### config.mk
export PLATFORM = ihp-sg13g2
export DESIGN_NAME = conv_stream_tx
export DESIGN_NICKNAME = d
export VERILOG_FILES = /design/src/rtl/conv_pkg.sv /design/src/rtl/conv_stream_tx_skid.sv /design/src/rtl/conv_stream_tx.sv
export SDC_FILE = /design/constraint.sdc
export NUM_CORES = 1
export LEC_CHECK = 0
export BUFFER_PORTS_ARGS = -buffer_cell sg13g2_buf_2
export CAP_MARGIN = 40
export CORE_MARGIN = 25
export CORE_UTILIZATION = 54
export DETAILED_ROUTE_END_ITERATION = 16
export PLACE_DENSITY = 0.9
export SYNTH_ARGS = -nofsm -noshare
export SYNTH_HDL_FRONTEND = slang
export SYNTH_SLANG_ARGS = --single-unit
### constraint.sdc
create_clock -name clk -period 3.3 [get_ports clk]
set_clock_uncertainty 0.15 [all_clocks]
set_input_delay 0.33 -clock clk [delete_from_list [all_inputs] [get_ports clk]]
set_output_delay 0.33 -clock clk [all_outputs]
set_load 0.01 [all_outputs]
### src/rtl/conv_pkg.sv
// Shared types and constants for the convolution accelerator stream blocks.
package conv_pkg;

    typedef enum logic [2:0] {
        IDLE   = 3'd0,
        SEND_W = 3'd1,
        SEND_B = 3'd2,
        SEND_X = 3'd3,
        DRAIN  = 3'd4,
        DONE   = 3'd5
    } tx_state_t;

    // Source of the word currently in flight towards the skid buffer.
    typedef enum logic [1:0] {
        SRC_W = 2'd0,
        SRC_B = 2'd1,
        SRC_X = 2'd2
    } tx_src_t;

    localparam int TUSER_NEWW_BIT = 0;
    localparam int TUSER_K_LSB    = 1;

endpackage

### src/rtl/conv_stream_tx_skid.sv
// Two-entry skid FIFO in front of the stream output; reports its occupancy
// so the reader can throttle RAM reads.
module axis_skid2 #(
    parameter int W = 24
) (
    input  logic         clk,
    input  logic         reset_n,
    input  logic         push,
    input  logic [W-1:0] push_data,
    input  logic         ready,
    output logic         valid,
    output logic [W-1:0] data,
    output logic [1:0]   occ
);

    logic [W-1:0] mem [2];
    logic         wr_ptr;
    logic         rd_ptr;
    logic         pop;

    assign valid = (occ != 2'd0);
    assign data  = mem[rd_ptr];
    assign pop   = valid & ready;

    // The writer guarantees push never lands on a full buffer unless a pop
    // happens in the same cycle.
    always_ff @(posedge clk or negedge reset_n) begin
        if (!reset_n) begin
            mem[0] <= '0;
            mem[1] <= '0;
            wr_ptr <= 1'b0;
            rd_ptr <= 1'b0;
            occ    <= 2'd0;
        end else begin
            if (push) begin
                mem[wr_ptr] <= push_data;
                wr_ptr      <= ~wr_ptr;
            end
            if (pop) begin
                rd_ptr <= ~rd_ptr;
            end
            occ <= occ + 2'(push) - 2'(pop);
        end
    end

endmodule

### src/rtl/conv_stream_tx.sv
// Streams W, B and X words from the staging RAMs into the convolution
// accelerator input, with 1-cycle RAM latency hidden behind a 2-entry skid.
//
// state  | meaning
// IDLE   | waiting for a command, CMD_READY high
// SEND_W | reading W[0..K*K-1]
// SEND_B | injecting the latched bias word
// SEND_X | reading X[0..R*C-1]
// DRAIN  | waiting for the last word to leave the skid buffer
// DONE   | one-cycle completion pulse
module conv_stream_tx
    import conv_pkg::*;
#(
    parameter  int INW         = 24,
    parameter  int R           = 16,
    parameter  int C           = 17,
    parameter  int MAXK        = 9,
    localparam int K_BITS      = $clog2(MAXK + 1),
    localparam int X_ADDR_BITS = $clog2(R * C),
    localparam int W_ADDR_BITS = $clog2(MAXK * MAXK)
) (
    input  logic                   clk,
    input  logic                   reset_n,
    input  logic                   CMD_VALID,
    output logic                   CMD_READY,
    input  logic [K_BITS-1:0]      CMD_K,
    input  logic                   CMD_NEW_W,
    input  logic [INW-1:0]         CMD_B,
    output logic [X_ADDR_BITS-1:0] X_RD_ADDR,
    output logic                   X_RD_EN,
    input  logic [INW-1:0]         X_RD_DATA,
    output logic [W_ADDR_BITS-1:0] W_RD_ADDR,
    output logic                   W_RD_EN,
    input  logic [INW-1:0]         W_RD_DATA,
    output logic [INW-1:0]         OUTPUT_TDATA,
    output logic                   OUTPUT_TVALID,
    output logic [K_BITS:0]        OUTPUT_TUSER,
    input  logic                   OUTPUT_TREADY,
    output logic                   DONE,
    output logic                   CMD_ERR
);

    localparam int KK_BITS = W_ADDR_BITS + 1;

    tx_state_t              state;
    tx_src_t                pend_src;
    tx_src_t                src_now;
    logic [K_BITS-1:0]      k_q;
    logic                   new_w_q;
    logic [INW-1:0]         b_q;
    logic [W_ADDR_BITS-1:0] w_cnt;
    logic [X_ADDR_BITS-1:0] x_cnt;
    logic                   pend;
    logic                   cmd_err_q;
    logic [1:0]             occ;
    logic [1:0]             slots;
    logic                   pop;
    logic                   can_issue;
    logic                   issue;
    logic                   w_last;
    logic                   x_last;
    logic                   cmd_bad;
    logic                   drained;
    logic [KK_BITS-1:0]     kk;
    logic [INW-1:0]         push_data;
    logic [K_BITS:0]        tuser_w;

    assign cmd_bad = (CMD_K == '0) || (int'(CMD_K) > MAXK) ||
                     (int'(CMD_K) > R) || (int'(CMD_K) > C);

    assign kk     = KK_BITS'(k_q) * KK_BITS'(k_q);
    assign w_last = ({1'b0, w_cnt} == kk - KK_BITS'(1));
    assign x_last = (x_cnt == X_ADDR_BITS'(R * C - 1));

    // A word leaving the buffer this cycle frees its slot for a new read,
    // which is what allows one word per cycle with only two entries.
    assign pop       = OUTPUT_TVALID & OUTPUT_TREADY;
    assign slots     = occ - 2'(pop) + 2'(pend);
    assign can_issue = ~slots[1];
    assign issue     = can_issue && (state inside {SEND_W, SEND_B, SEND_X});
    assign drained   = !pend && ((occ == 2'd0) || ((occ == 2'd1) && pop));

    assign W_RD_EN   = (state == SEND_W) && can_issue;
    assign X_RD_EN   = (state == SEND_X) && can_issue;
    assign W_RD_ADDR = w_cnt;
    assign X_RD_ADDR = x_cnt;
    assign CMD_READY = (state == IDLE);
    assign DONE      = (state == conv_pkg::DONE);
    assign CMD_ERR   = cmd_err_q;

    always_comb begin
        src_now = SRC_X;
        case (state)
            SEND_W:  src_now = SRC_W;
            SEND_B:  src_now = SRC_B;
            default: src_now = SRC_X;
        endcase
    end

    always_comb begin
        push_data = X_RD_DATA;
        case (pend_src)
            SRC_W:   push_data = W_RD_DATA;
            SRC_B:   push_data = b_q;
            default: push_data = X_RD_DATA;
        endcase
    end

    always_comb begin
        tuser_w = '0;
        tuser_w[TUSER_NEWW_BIT]        = new_w_q;
        tuser_w[TUSER_K_LSB +: K_BITS] = k_q;
        OUTPUT_TUSER = OUTPUT_TVALID ? tuser_w : '0;
    end

    always_ff @(posedge clk or negedge reset_n) begin
        if (!reset_n) begin
            state     <= IDLE;
            pend_src  <= SRC_W;
            k_q       <= '0;
            new_w_q   <= 1'b0;
            b_q       <= '0;
            w_cnt     <= '0;
            x_cnt     <= '0;
            pend      <= 1'b0;
            cmd_err_q <= 1'b0;
        end else begin
            cmd_err_q <= 1'b0;
            pend      <= issue;
            if (issue) begin
                pend_src <= src_now;
            end
            case (state)
                IDLE: begin
                    if (CMD_VALID) begin
                        k_q     <= CMD_K;
                        new_w_q <= CMD_NEW_W;
                        b_q     <= CMD_B;
                        if (cmd_bad) begin
                            cmd_err_q <= 1'b1;
                        end else begin
                            state <= CMD_NEW_W ? SEND_W : SEND_X;
                        end
                    end
                end
                SEND_W: begin
                    if (issue) begin
                        if (w_last) begin
                            w_cnt <= '0;
                            state <= SEND_B;
                        end else begin
                            w_cnt <= w_cnt + 1'b1;
                        end
                    end
                end
                SEND_B: begin
                    if (issue) begin
                        state <= SEND_X;
                    end
                end
                SEND_X: begin
                    if (issue) begin
                        if (x_last) begin
                            x_cnt <= '0;
                            state <= DRAIN;
                        end else begin
                            x_cnt <= x_cnt + 1'b1;
                        end
                    end
                end
                DRAIN: begin
                    if (drained) begin
                        state <= conv_pkg::DONE;
                    end
                end
                conv_pkg::DONE: state <= IDLE;
                default:        state <= IDLE;
            endcase
        end
    end

    axis_skid2 #(
        .W(INW)
    ) u_skid (
        .clk       (clk),
        .reset_n   (reset_n),
        .push      (pend),
        .push_data (push_data),
        .ready     (OUTPUT_TREADY),
        .valid     (OUTPUT_TVALID),
        .data      (OUTPUT_TDATA),
        .occ       (occ)
    );

endmodule

==> impl_metrics.yaml, run 1 <==
outcome:
  status: "complete, but fails checks"
  violations: "fanout limit"
timing:
  post-route-min-period_ns: 1.885
  finalSetupTns_ns: 0
  drv_fanout: 1
  max_freq_mhz: 530.4
  hold_viol: 0
  finalCritPeriodShare_pct: 57.13
  rsz0062_at_grt: "no"
  max_slew_margin_pct: 89.74
  setup_violations: 0
  drv_slew: 0
  whs_ns: 0.03738
  tightestPinTransition_ns: 0.2573
power:
  powerDensity_mw_per_mm2: 459.9
  ir_worst_vdd_mv: 3.759
  power_mw: 5.196
  p_leak_nw: 435.5
finish:
  layout_commonest_cell: "buf_2"
  syn_to_final_growth_pct: 16.98
  fill_cells: 825
  diodes: 0
  nets: 806
  drive_gt1_share_pct: 20.79
  final_cell_area_mm2: 0.01130
  final_cell_mix: "131 x buf_2, 112 x nand2_1, 104 x dfrbpq_1"
placement:
  place_congestion: 0.5542
  portBuffers: 131
  dp_hpwl_um: 16320
  placed_cell_area_mm2: 0.01086
critical_path:
  r2r_slack_ns: 1.59
  required_ns: 2.82
  path_max_fanout: 8
  crit_path_end_kind: "output pin"
  r2r.worst_path.cells: 8
  cp-start-kind: "flip-flop"
  arrival_ns: 1.41
  crit_type: "reg -> out"
  crit_path_start: "u_skid.rd_ptr$_DFFE_PN0P_"
  r2r-start: "pend$_DFF_PN0_"
drt:
  first_pass_iters: 4
  wl_per_cell_um: 26.95
  drtAntennaViolNets: 0
  dr_wl_metal3_um: 8436
  vias: 4432
  drt_iter0_drc: 287
  drc: 0
  dr_wl_metal4_um: 428
  wirelength_um: 19700
  vias_per_cell: 6.063
  wl_metal2_um: 10840
floorplanning:
  core_mm2: 0.01709
  ios: 132
  die_w_um: 183.7
  die_h_um: 183.7
  row_count: 34
  initial_core_util_pct: 56.52
  tap_cells: 0
  die_area_mm2: 0.03376
logic_synthesis:
  synth_comb_area_leader: "simple AND/OR/NAND/NOR gates"
  synth_compound_area_share_pct: 13.60
  syn_inst: 559
  synth_sequential_area_ratio_pct: 52.75
  synth_area_leaders: "dfrbpq_1 53%, mux2_1 11%, nand2_1 8.4%, o21ai_1 6.3%, a21oi_1 5.6%"
  synth.distinct_cells: 31
  synth_xor_area_share_pct: 2.104
  synth_area_mm2: 0.009658
  synth_mux_area_share_pct: 10.73
  synthesis.nets: 640
  synth_top_area_share_pct: 52.75
  ys_warn_count: 1
  post-synth-top-area-cell: "dfrbpq_1"
  synth_area_per_cell_um2: 17.28
  ys_seq_elements: 104
  synth-simple-area-share_pct: 15.78
clock_network:
  cts_setup_buffers: 0
  post_cts_resized: 0
  cts_buffer_depth: 2
  cts_hold_buf: 0
  clkTransAtPathRegs_ns: 0.04
  root_buffer: "buf_4"
  h-tree-depth: 4
  cts_tree: "built"
  clk_latency_ns: 0.33
  numCtsBuffers: 17
  cts_sinks: 104
global_route:
  grt_remaining_overflow: 0
  gr-usage-metal4_pct: 0.07970
  grt_pass1_wl_um: 30250
  grt_pass1_vias: 4526
  grt_util_metal3_pct: 11.90
  grt_max_degree: 17
  busiest_layer: "Metal2"
  metal2_usage_pct: 20.48
  track_usage_pct: 7.873
  grt_antenna_before_repair: 0
run:
  maxCapViolCount: 0
worst_hold_path:
  min_from: "CMD_B[4]"
  hold_class: "in -> reg"
  hold_depth: 2
power breakdown:
| part | internal [mW] | total [mW] | switching (mW) |
|---|---|---|---|
| logic | 0.833 | 1.80 | 0.968 |
| clock network | 0.373 | 0.670 | 0.297 |
| registers | 2.48 | 2.72 | 0.240 |
| total | 3.69 | 5.20 | 1.50 |
final timing paths:
check / end
min in group asynchronous: X_RD_ADDR[5]$_DFFE_PN0P_
hold / removal: b_q[4]$_DFFE_PN0P_
hold reg to reg: u_skid.wr_ptr$_DFFE_PN0P_
setup reg to reg: W_RD_ADDR[4]$_DFFE_PN0P_
max in group asynchronous: u_skid.mem[41]$_DFFE_PN0P_
setup / recovery: OUTPUT_TDATA[4]
cells in the mapped netlist (all sizes together):
master and number:
xor2 4, nand4 3, inv 12, mux2 57, buf 44, or2 2, nor2 15, a221oi 1
nand2 112, nor4 4, dfrbpq 104, o21ai 67, a21oi 61, nand3b 5, a21o 7, and3 1
nor3 9, xnor2 10, nor2b 8, a22oi 4, and2 6, or3 3, nand2b 10, nand3 10
worst max-delay path: stages, from the launching register on:
cell,delay (ns)
dfrbpq_1,0.23
buf_1,0.26
buf_1,0.28
mux2_1,0.22
buf_2,0.09
state kept, by name (all words and copies together) (netlist names):
| signal | flops |
|---|---|
| CMD_ERR | 1 |
| W_RD_ADDR | 7 |
| X_RD_ADDR | 9 |
| b_q | 24 |
| k_q | 4 |
| new_w_q | 1 |
| pend | 1 |
| pend_src | 2 |
| state | 3 |
| u_skid.mem | 48 |
| u_skid.occ | 2 |
| u_skid.rd_ptr | 1 |
| u_skid.wr_ptr | 1 |
stage by stage:
stage	setup slack [ns]	utilization [%]	std cells
2_1_floorplan	1.945	-	559
3_3_place_gp	1.658	63.57	706
3_5_place_dp	1.554	63.57	706
4_1_cts	1.395	66.12	731
5_1_grt	1.305	66.12	731
6_report	1.415	66.12	731
kinds of logic (layout without fill, tap and decap cells):
| kind of cell | Yosys count | after routing |
|---|---|---|
| DFF | 104 | 104 |
| and+or+nand+nor | 188 | 188 |
| xor gates and xnor gates | 14 | 14 |
| AOI/OAI and AO/OA | 140 | 140 |
| buffers and inverters | 56 | 228 |
| muxes | 57 | 57 |
layer usage:
metal | share of wire (%) | vias up
Metal4 | 2.2 | 0
Metal1 | - | 2319
Metal5 | 0 | -
Metal2 | 55 | 2010
Metal3 | 43 | 103
final cells by class:
class / instances / area, µm² / area share, %
clock buffers: 17 / 391.9 / 3.469
multi-input cells: 399 / 4077 / 36.08
flip-flops and latches: 104 / 5095 / 45.09
repair buffers: 191 / 1624 / 14.37
inverters: 12 / 67.13 / 0.5942
clock inverters: 8 / 43.55 / 0.3854
Note: power is estimated with default switching activity, not from simulation.
==> run 2: changes to the inputs <==
==> constraint.sdc (replaced) <==
create_clock -name clk -period 1.8 [get_ports clk]
set_clock_uncertainty 0.15 [all_clocks]
set_input_delay 0.18 -clock clk [delete_from_list [all_inputs] [get_ports clk]]
set_output_delay 0.18 -clock clk [all_outputs]
set_load 0.01 [all_outputs]
==> run 2 against run 1 <==
Effect of this change: the run still ends with fanout limit unresolved; wire length is 19% higher; design area up 9.2%; count of clock-buffer cells in the layout unchanged; hold slack lost 0.019 ns; sequential power rose by 85%; sequential cell count is the same; worst setup slack worse by 1.3 ns; critical path type is now reg -> reg; largest cell class unchanged; largest power group unchanged.
==> impl_metrics.yaml, run 2 (synthesis gave the netlist of run 1 again) <==
outcome:
  status: "complete, but fails checks"
  violations: "fanout limit"
floorplanning:
  ios: 132
  die_area_mm2: 0.03376
  initial_core_util_pct: 56.52
  die_h_um: 183.7
  tap_cells: 0
  die_w_um: 183.7
  core_mm2: 0.01709
  row_count: 34
power:
  p_seq_share_pct: 51.0
  p_int_mw: 6.890
  sw_frac_of_total_pct: 30.19
  ir_worst_vdd_mv: 8.248
  powerDensity_mw_per_mm2: 799.9
  power.net_switching_mw: 2.980
  clock_power_share_pct: 12.8
  p_comb_share_pct: 36.1
  p_leak_nw: 404.3
timing:
  max_freq_mhz: 582.3
  hold_viol: 0
  drv_fanout: 1
  setup_violations: 0
  tightestPinTransition_ns: 0.2903
  rsz0062_at_grt: "no"
  max_slew_margin_pct: 88.42
  drv_slew: 0
  post-route-min-period_ns: 1.717
  finalCritPeriodShare_pct: 95.41
  finalSetupTns_ns: 0
  whs_ns: 0.01880
critical_path:
  crit_type: "reg -> reg"
  arrival_ns: 1.78
  path_max_fanout: 8
  crit_path_end_kind: "flip-flop"
  cp-start-kind: "flip-flop"
  required_ns: 1.86
  crit_path_start: "pend_src[0]$_DFFE_PN0P_"
  r2r-start: "pend_src[0]$_DFFE_PN0P_"
clock_network:
  numCtsBuffers: 17
  clkTransAtPathRegs_ns: 0.04
  root_buffer: "buf_4"
  post_cts_resized: 0
  clk_latency_ns: 0.34
  h-tree-depth: 4
  cts_sinks: 104
  cts_setup_buffers: 0
  cts_hold_buf: 60
  cts_buffer_depth: 2
  cts_tree: "built"
finish:
  final_cell_mix: "133 x buf_2, 112 x nand2_1, 104 x dfrbpq_1"
  diodes: 0
  largest_register_ffs: 48
  top_register: "u_skid.mem"
  layout_commonest_cell: "buf_2"
  syn_to_final_growth_pct: 27.77
  final_cell_area_mm2: 0.01234
  nets: 874
  fill_cells: 696
  drive_gt1_share_pct: 19.27
worst_hold_path:
  min_from: "W_RD_DATA[22]"
  hold_class: "in -> reg"
placement:
  portBuffers: 131
  place_congestion: 0.5563
  dp_hpwl_um: 17030
  placed_cell_area_mm2: 0.01092
run:
  maxCapViolCount: 0
global_route:
  grt_remaining_overflow: 0
  grt_max_degree: 17
  grt_pass1_vias: 4911
  grt_antenna_before_repair: 0
  grt_pass1_wl_um: 35060
  track_usage_pct: 9.244
drt:
  dr_wl_metal4_um: 1752
  wl_per_cell_um: 29.29
  drc: 0
  wl_metal2_um: 12340
  first_pass_iters: 4
  vias: 5069
  drtAntennaViolNets: 0
  dr_wl_metal3_um: 9285
  wirelength_um: 23400
  vias_per_cell: 6.344
  drt_iter0_drc: 453
  dr.max_layer_used: "Metal5"
## run 2: cell types whose count changed in the layout (fill, tap and decap cells not counted)
cell           before  now
buf_2             131  133
buf_1              60   66
dlygate4sd3_1       0   60
## run 2: final timing paths
kind	slack [ns]	cells past startpoint	endpoint
max	0.08	7	u_skid.mem[33]$_DFFE_PN0P_
min	0.02	5	u_skid.mem[22]$_DFFE_PN0P_
max reg2reg	0.08	7	u_skid.mem[33]$_DFFE_PN0P_
min reg2reg	0.13	2	u_skid.mem[11]$_DFFE_PN0P_
max in group asynchronous	0.68	4	b_q[19]$_DFFE_PN0P_
min in group asynchronous	0.31	2	u_skid.mem[38]$_DFFE_PN0P_
## run 2: layout make-up
type,count,area [µm²],share of cell area (%)
flip-flops and latches,104,5095,41.29
repair buffers,259,2665,21.60
inverters,12,67.13,0.5440
multi-input cells,399,4077,33.04
clock buffers,17,391.9,3.176
clock inverters,8,43.55,0.3529
## run 2: per-stage QoR
stage / util, % / setup slack [ns] / total power [mW] / instances
floorplan: - / 0.5414 / 7.275 / 559
global placement: 63.93 / 0.3414 / 8.213 / 714
detailed placement: 63.93 / 0.2885 / 8.405 / 714
CTS: 72.21 / 0.1558 / 9.794 / 799
global route: 72.21 / 0.006797 / 10.42 / 799
finish: 72.21 / 0.08268 / 9.871 / 799
## run 2: power by group through the flow
stage	clock [mW]	sequential (mW)	combinational, mW
after floorplan	0	4.86	2.41
after global placement	0	5.01	3.20
after detailed placement	0	5.06	3.34
after CTS	1.27	5.03	3.49
after global routing	1.36	5.13	3.92
final	1.27	5.04	3.57
## run 2: worst max-delay path, stage by stage, from the launching register on
cell           delay [ns]
dfrbpq_1             0.21
inv_1                0.15
buf_1                0.19
nand2_1              0.11
a21oi_1              0.16
a21oi_1              0.11
dlygate4sd3_1        0.43
o21ai_1              0.08
## run 2: routing by layer
layer   GRT usage [%]  vias to the layer above
Metal5              0                        -
Metal4          1.196                        3
Metal3          12.66                      250
Metal2          24.64                     2351
Metal1              -                     2465
==> run 3: changes to the inputs <==
--- a/config.mk
+++ b/config.mk
@@ -10,7 +10,9 @@
 export CORE_MARGIN = 25
 export CORE_UTILIZATION = 54
 export DETAILED_ROUTE_END_ITERATION = 16
+export HOLD_SLACK_MARGIN = 0.02
 export PLACE_DENSITY = 0.9
+export REMOVE_ABC_BUFFERS = 1
 export SYNTH_ARGS = -nofsm -noshare
 export SYNTH_HDL_FRONTEND = slang
 export SYNTH_SLANG_ARGS = --single-unit
==> run 3 against run 2 <==
Effect of this change: register-to-register slack improved by 0.03 ns; design area increased by 1.7%; sequential share of layout area decreased by 0.71 points; fmax increased by 1.7%; critical endpoint is now u_skid.mem[44]$_DFFE_PN0P_; hold slack improved by 0.029 ns; the run still ends with fanout limit unresolved; global-route usage increased by 0.26 points.
==> impl_metrics.yaml, run 3 (synthesis gave the netlist of run 1 again) <==
critical_path:
  r2r_end: "u_skid.mem[44]$_DFFE_PN0P_"
  required_ns: 1.86
  r2r_slack_ns: 0.11
  critPathBufInv: 4
  cp_slowest_cell: "dlygate4sd3_1"
  crit_path_end_kind: "flip-flop"
  crit_type: "reg -> reg"
  r2r-start: "pend_src[0]$_DFFE_PN0P_"
  path_cells: "inv_4, buf_2, buf_2, nand2_1, a21oi_1, a21oi_1, dlygate4sd3_1, o21ai_1"
  cp_top_family: "buffers and inverters"
  cp-start-kind: "flip-flop"
  r2r.worst_path.cells: 8
  max_stage_delay_ns: 0.41
  arrival_ns: 1.75
  path_max_fanout: 8
placement:
  portBuffers: 131
  dp_hpwl_um: 17020
  place_congestion: 0.5682
  dp_cells: 712
power:
  powerDensity_mw_per_mm2: 802.6
  p_leak_nw: 391.7
  ir_worst_vdd_mv: 6.796
drt:
  drt_iter0_drc: 381
  wl_per_cell_um: 30.04
  vias: 5071
  vias_per_cell: 6.260
  first_pass_iters: 5
  wirelength_um: 24330
  drtAntennaViolNets: 0
  drc: 0
clock_network:
  cts_sinks: 104
  clk_latency_ns: 0.34
  root_buffer: "buf_4"
  cts_tree: "built"
  numCtsBuffers: 17
  h-tree-depth: 4
  clkTransAtPathRegs_ns: 0.04
  cts_buffer_depth: 2
global_route:
  grt_antenna_before_repair: 0
  grt_pass1_wl_um: 35990
  grt_pass1_vias: 4971
  grt_max_degree: 17
  grt_remaining_overflow: 0
  track_usage_pct: 9.509
worst_hold_path:
  hold_class: "in -> reg"
  hold_depth: 5
  min_from: "W_RD_DATA[18]"
  min_to: "u_skid.mem[42]$_DFFE_PN0P_"
floorplanning:
  core_mm2: 0.01709
  ios: 132
  initial_core_util_pct: 56.52
  die_w_um: 183.7
  tap_cells: 0
  row_count: 34
  die_h_um: 183.7
  die_area_mm2: 0.03376
finish:
  final_cell_mix: "140 x buf_2, 112 x nand2_1, 104 x dfrbpq_1"
  fill_cells: 701
  top_register: "u_skid.mem"
  register_area_mm2: 0.005095
  drive_gt1_share_pct: 20.00
  multi_input_area_mm2: 0.004077
  syn_to_final_growth_pct: 30.00
  finalNonFillerCells: 810
  nets: 885
  diodes: 0
  largest_register_ffs: 48
  layout_commonest_cell: "buf_2"
timing:
  rsz0062_at_grt: "no"
  drv_fanout: 1
  post-route-min-period_ns: 1.689
  setup_violations: 0
  tightestPinTransition_ns: 0.3089
  drv_slew: 0
  max_slew_margin_pct: 87.68
  finalCritPeriodShare_pct: 93.84
  max_freq_mhz: 592.0
  finalSetupTns_ns: 0
  hold_viol: 0
run:
  maxCapViolCount: 0
outcome:
  status: "complete, but fails checks"
  violations: "fanout limit"
## run 3: changes by cell type in the layout (fill, tap and decap cells not counted)
cell,previous run,this run
dlygate4sd3_1,60,73
inv_1,19,18
inv_4,0,1
buf_2,133,140
buf_1,66,57
## run 3: power by group
group	internal [mW]	switching [mW]
Clock	0.685	0.574
Combinational	1.79	1.96
Sequential	4.55	0.510
## run 3: worst max-delay path by stage
stage               depth (start not counted)                          to               startpoint
global placement                            7        state[0]$_DFFE_PN0P_       k_q[2]$_DFFE_PN0P_
detailed placement                          7        state[0]$_DFFE_PN0P_       k_q[2]$_DFFE_PN0P_
global route                                6                     W_RD_EN           pend$_DFF_PN0_
finish                                      8  u_skid.mem[44]$_DFFE_PN0P_  pend_src[0]$_DFFE_PN0P_
CTS                                         8  u_skid.mem[44]$_DFFE_PN0P_  pend_src[0]$_DFFE_PN0P_
floorplan                                   3          b_q[0]$_DFFE_PN0P_     state[1]$_DFFE_PN0P_
## run 3: repair_timing
item | CTS | global route
setup endpoints to repair | 0 | 3
setup buffers | 0 | 0
hold buffers | 72 | 1
endpoints found under the hold margin | 83 | 1
resized for setup | 0 | 3
## run 3: area by class of cell
cell class	instances	share of cell area, %
Inverter	12	0.5780
Multi-Input combinational cell	399	32.47
Sequential cell	104	40.58
Timing Repair Buffer	270	22.90
Clock inverter	8	0.3468
Clock buffer	17	3.121
## run 3: worst min-delay path, stage by stage
cell and delay [ns]:
buf_2 0.06, nand2_1 0.04, a21oi_1 0.06, a21oi_1 0.09, o21ai_1 0.07
## run 3: stage by stage
stage	power (mW)	area (µm²)	util (%)	worst slack [ns]	hold WS, ns
floorplan	7.066	9239	-	0.2466	0.1066
global placement	8.263	10920	63.91	0.3939	0.1190
detailed placement	8.465	10920	63.91	0.3404	0.1189
CTS	9.976	12530	73.34	0.02041	0.02322
global route	10.62	12560	73.48	0.008077	0.03325
finish	10.08	12560	73.48	0.1108	0.04738
## run 3: metal layers
metal   up-vias  global-route usage (%)  wire (µm)
Metal1     2486                       -          -
Metal2     2373                   25.49      12980
Metal3      212                   13.48      10050
Metal4        0                  0.5048       1308
Metal5        -                       0          0
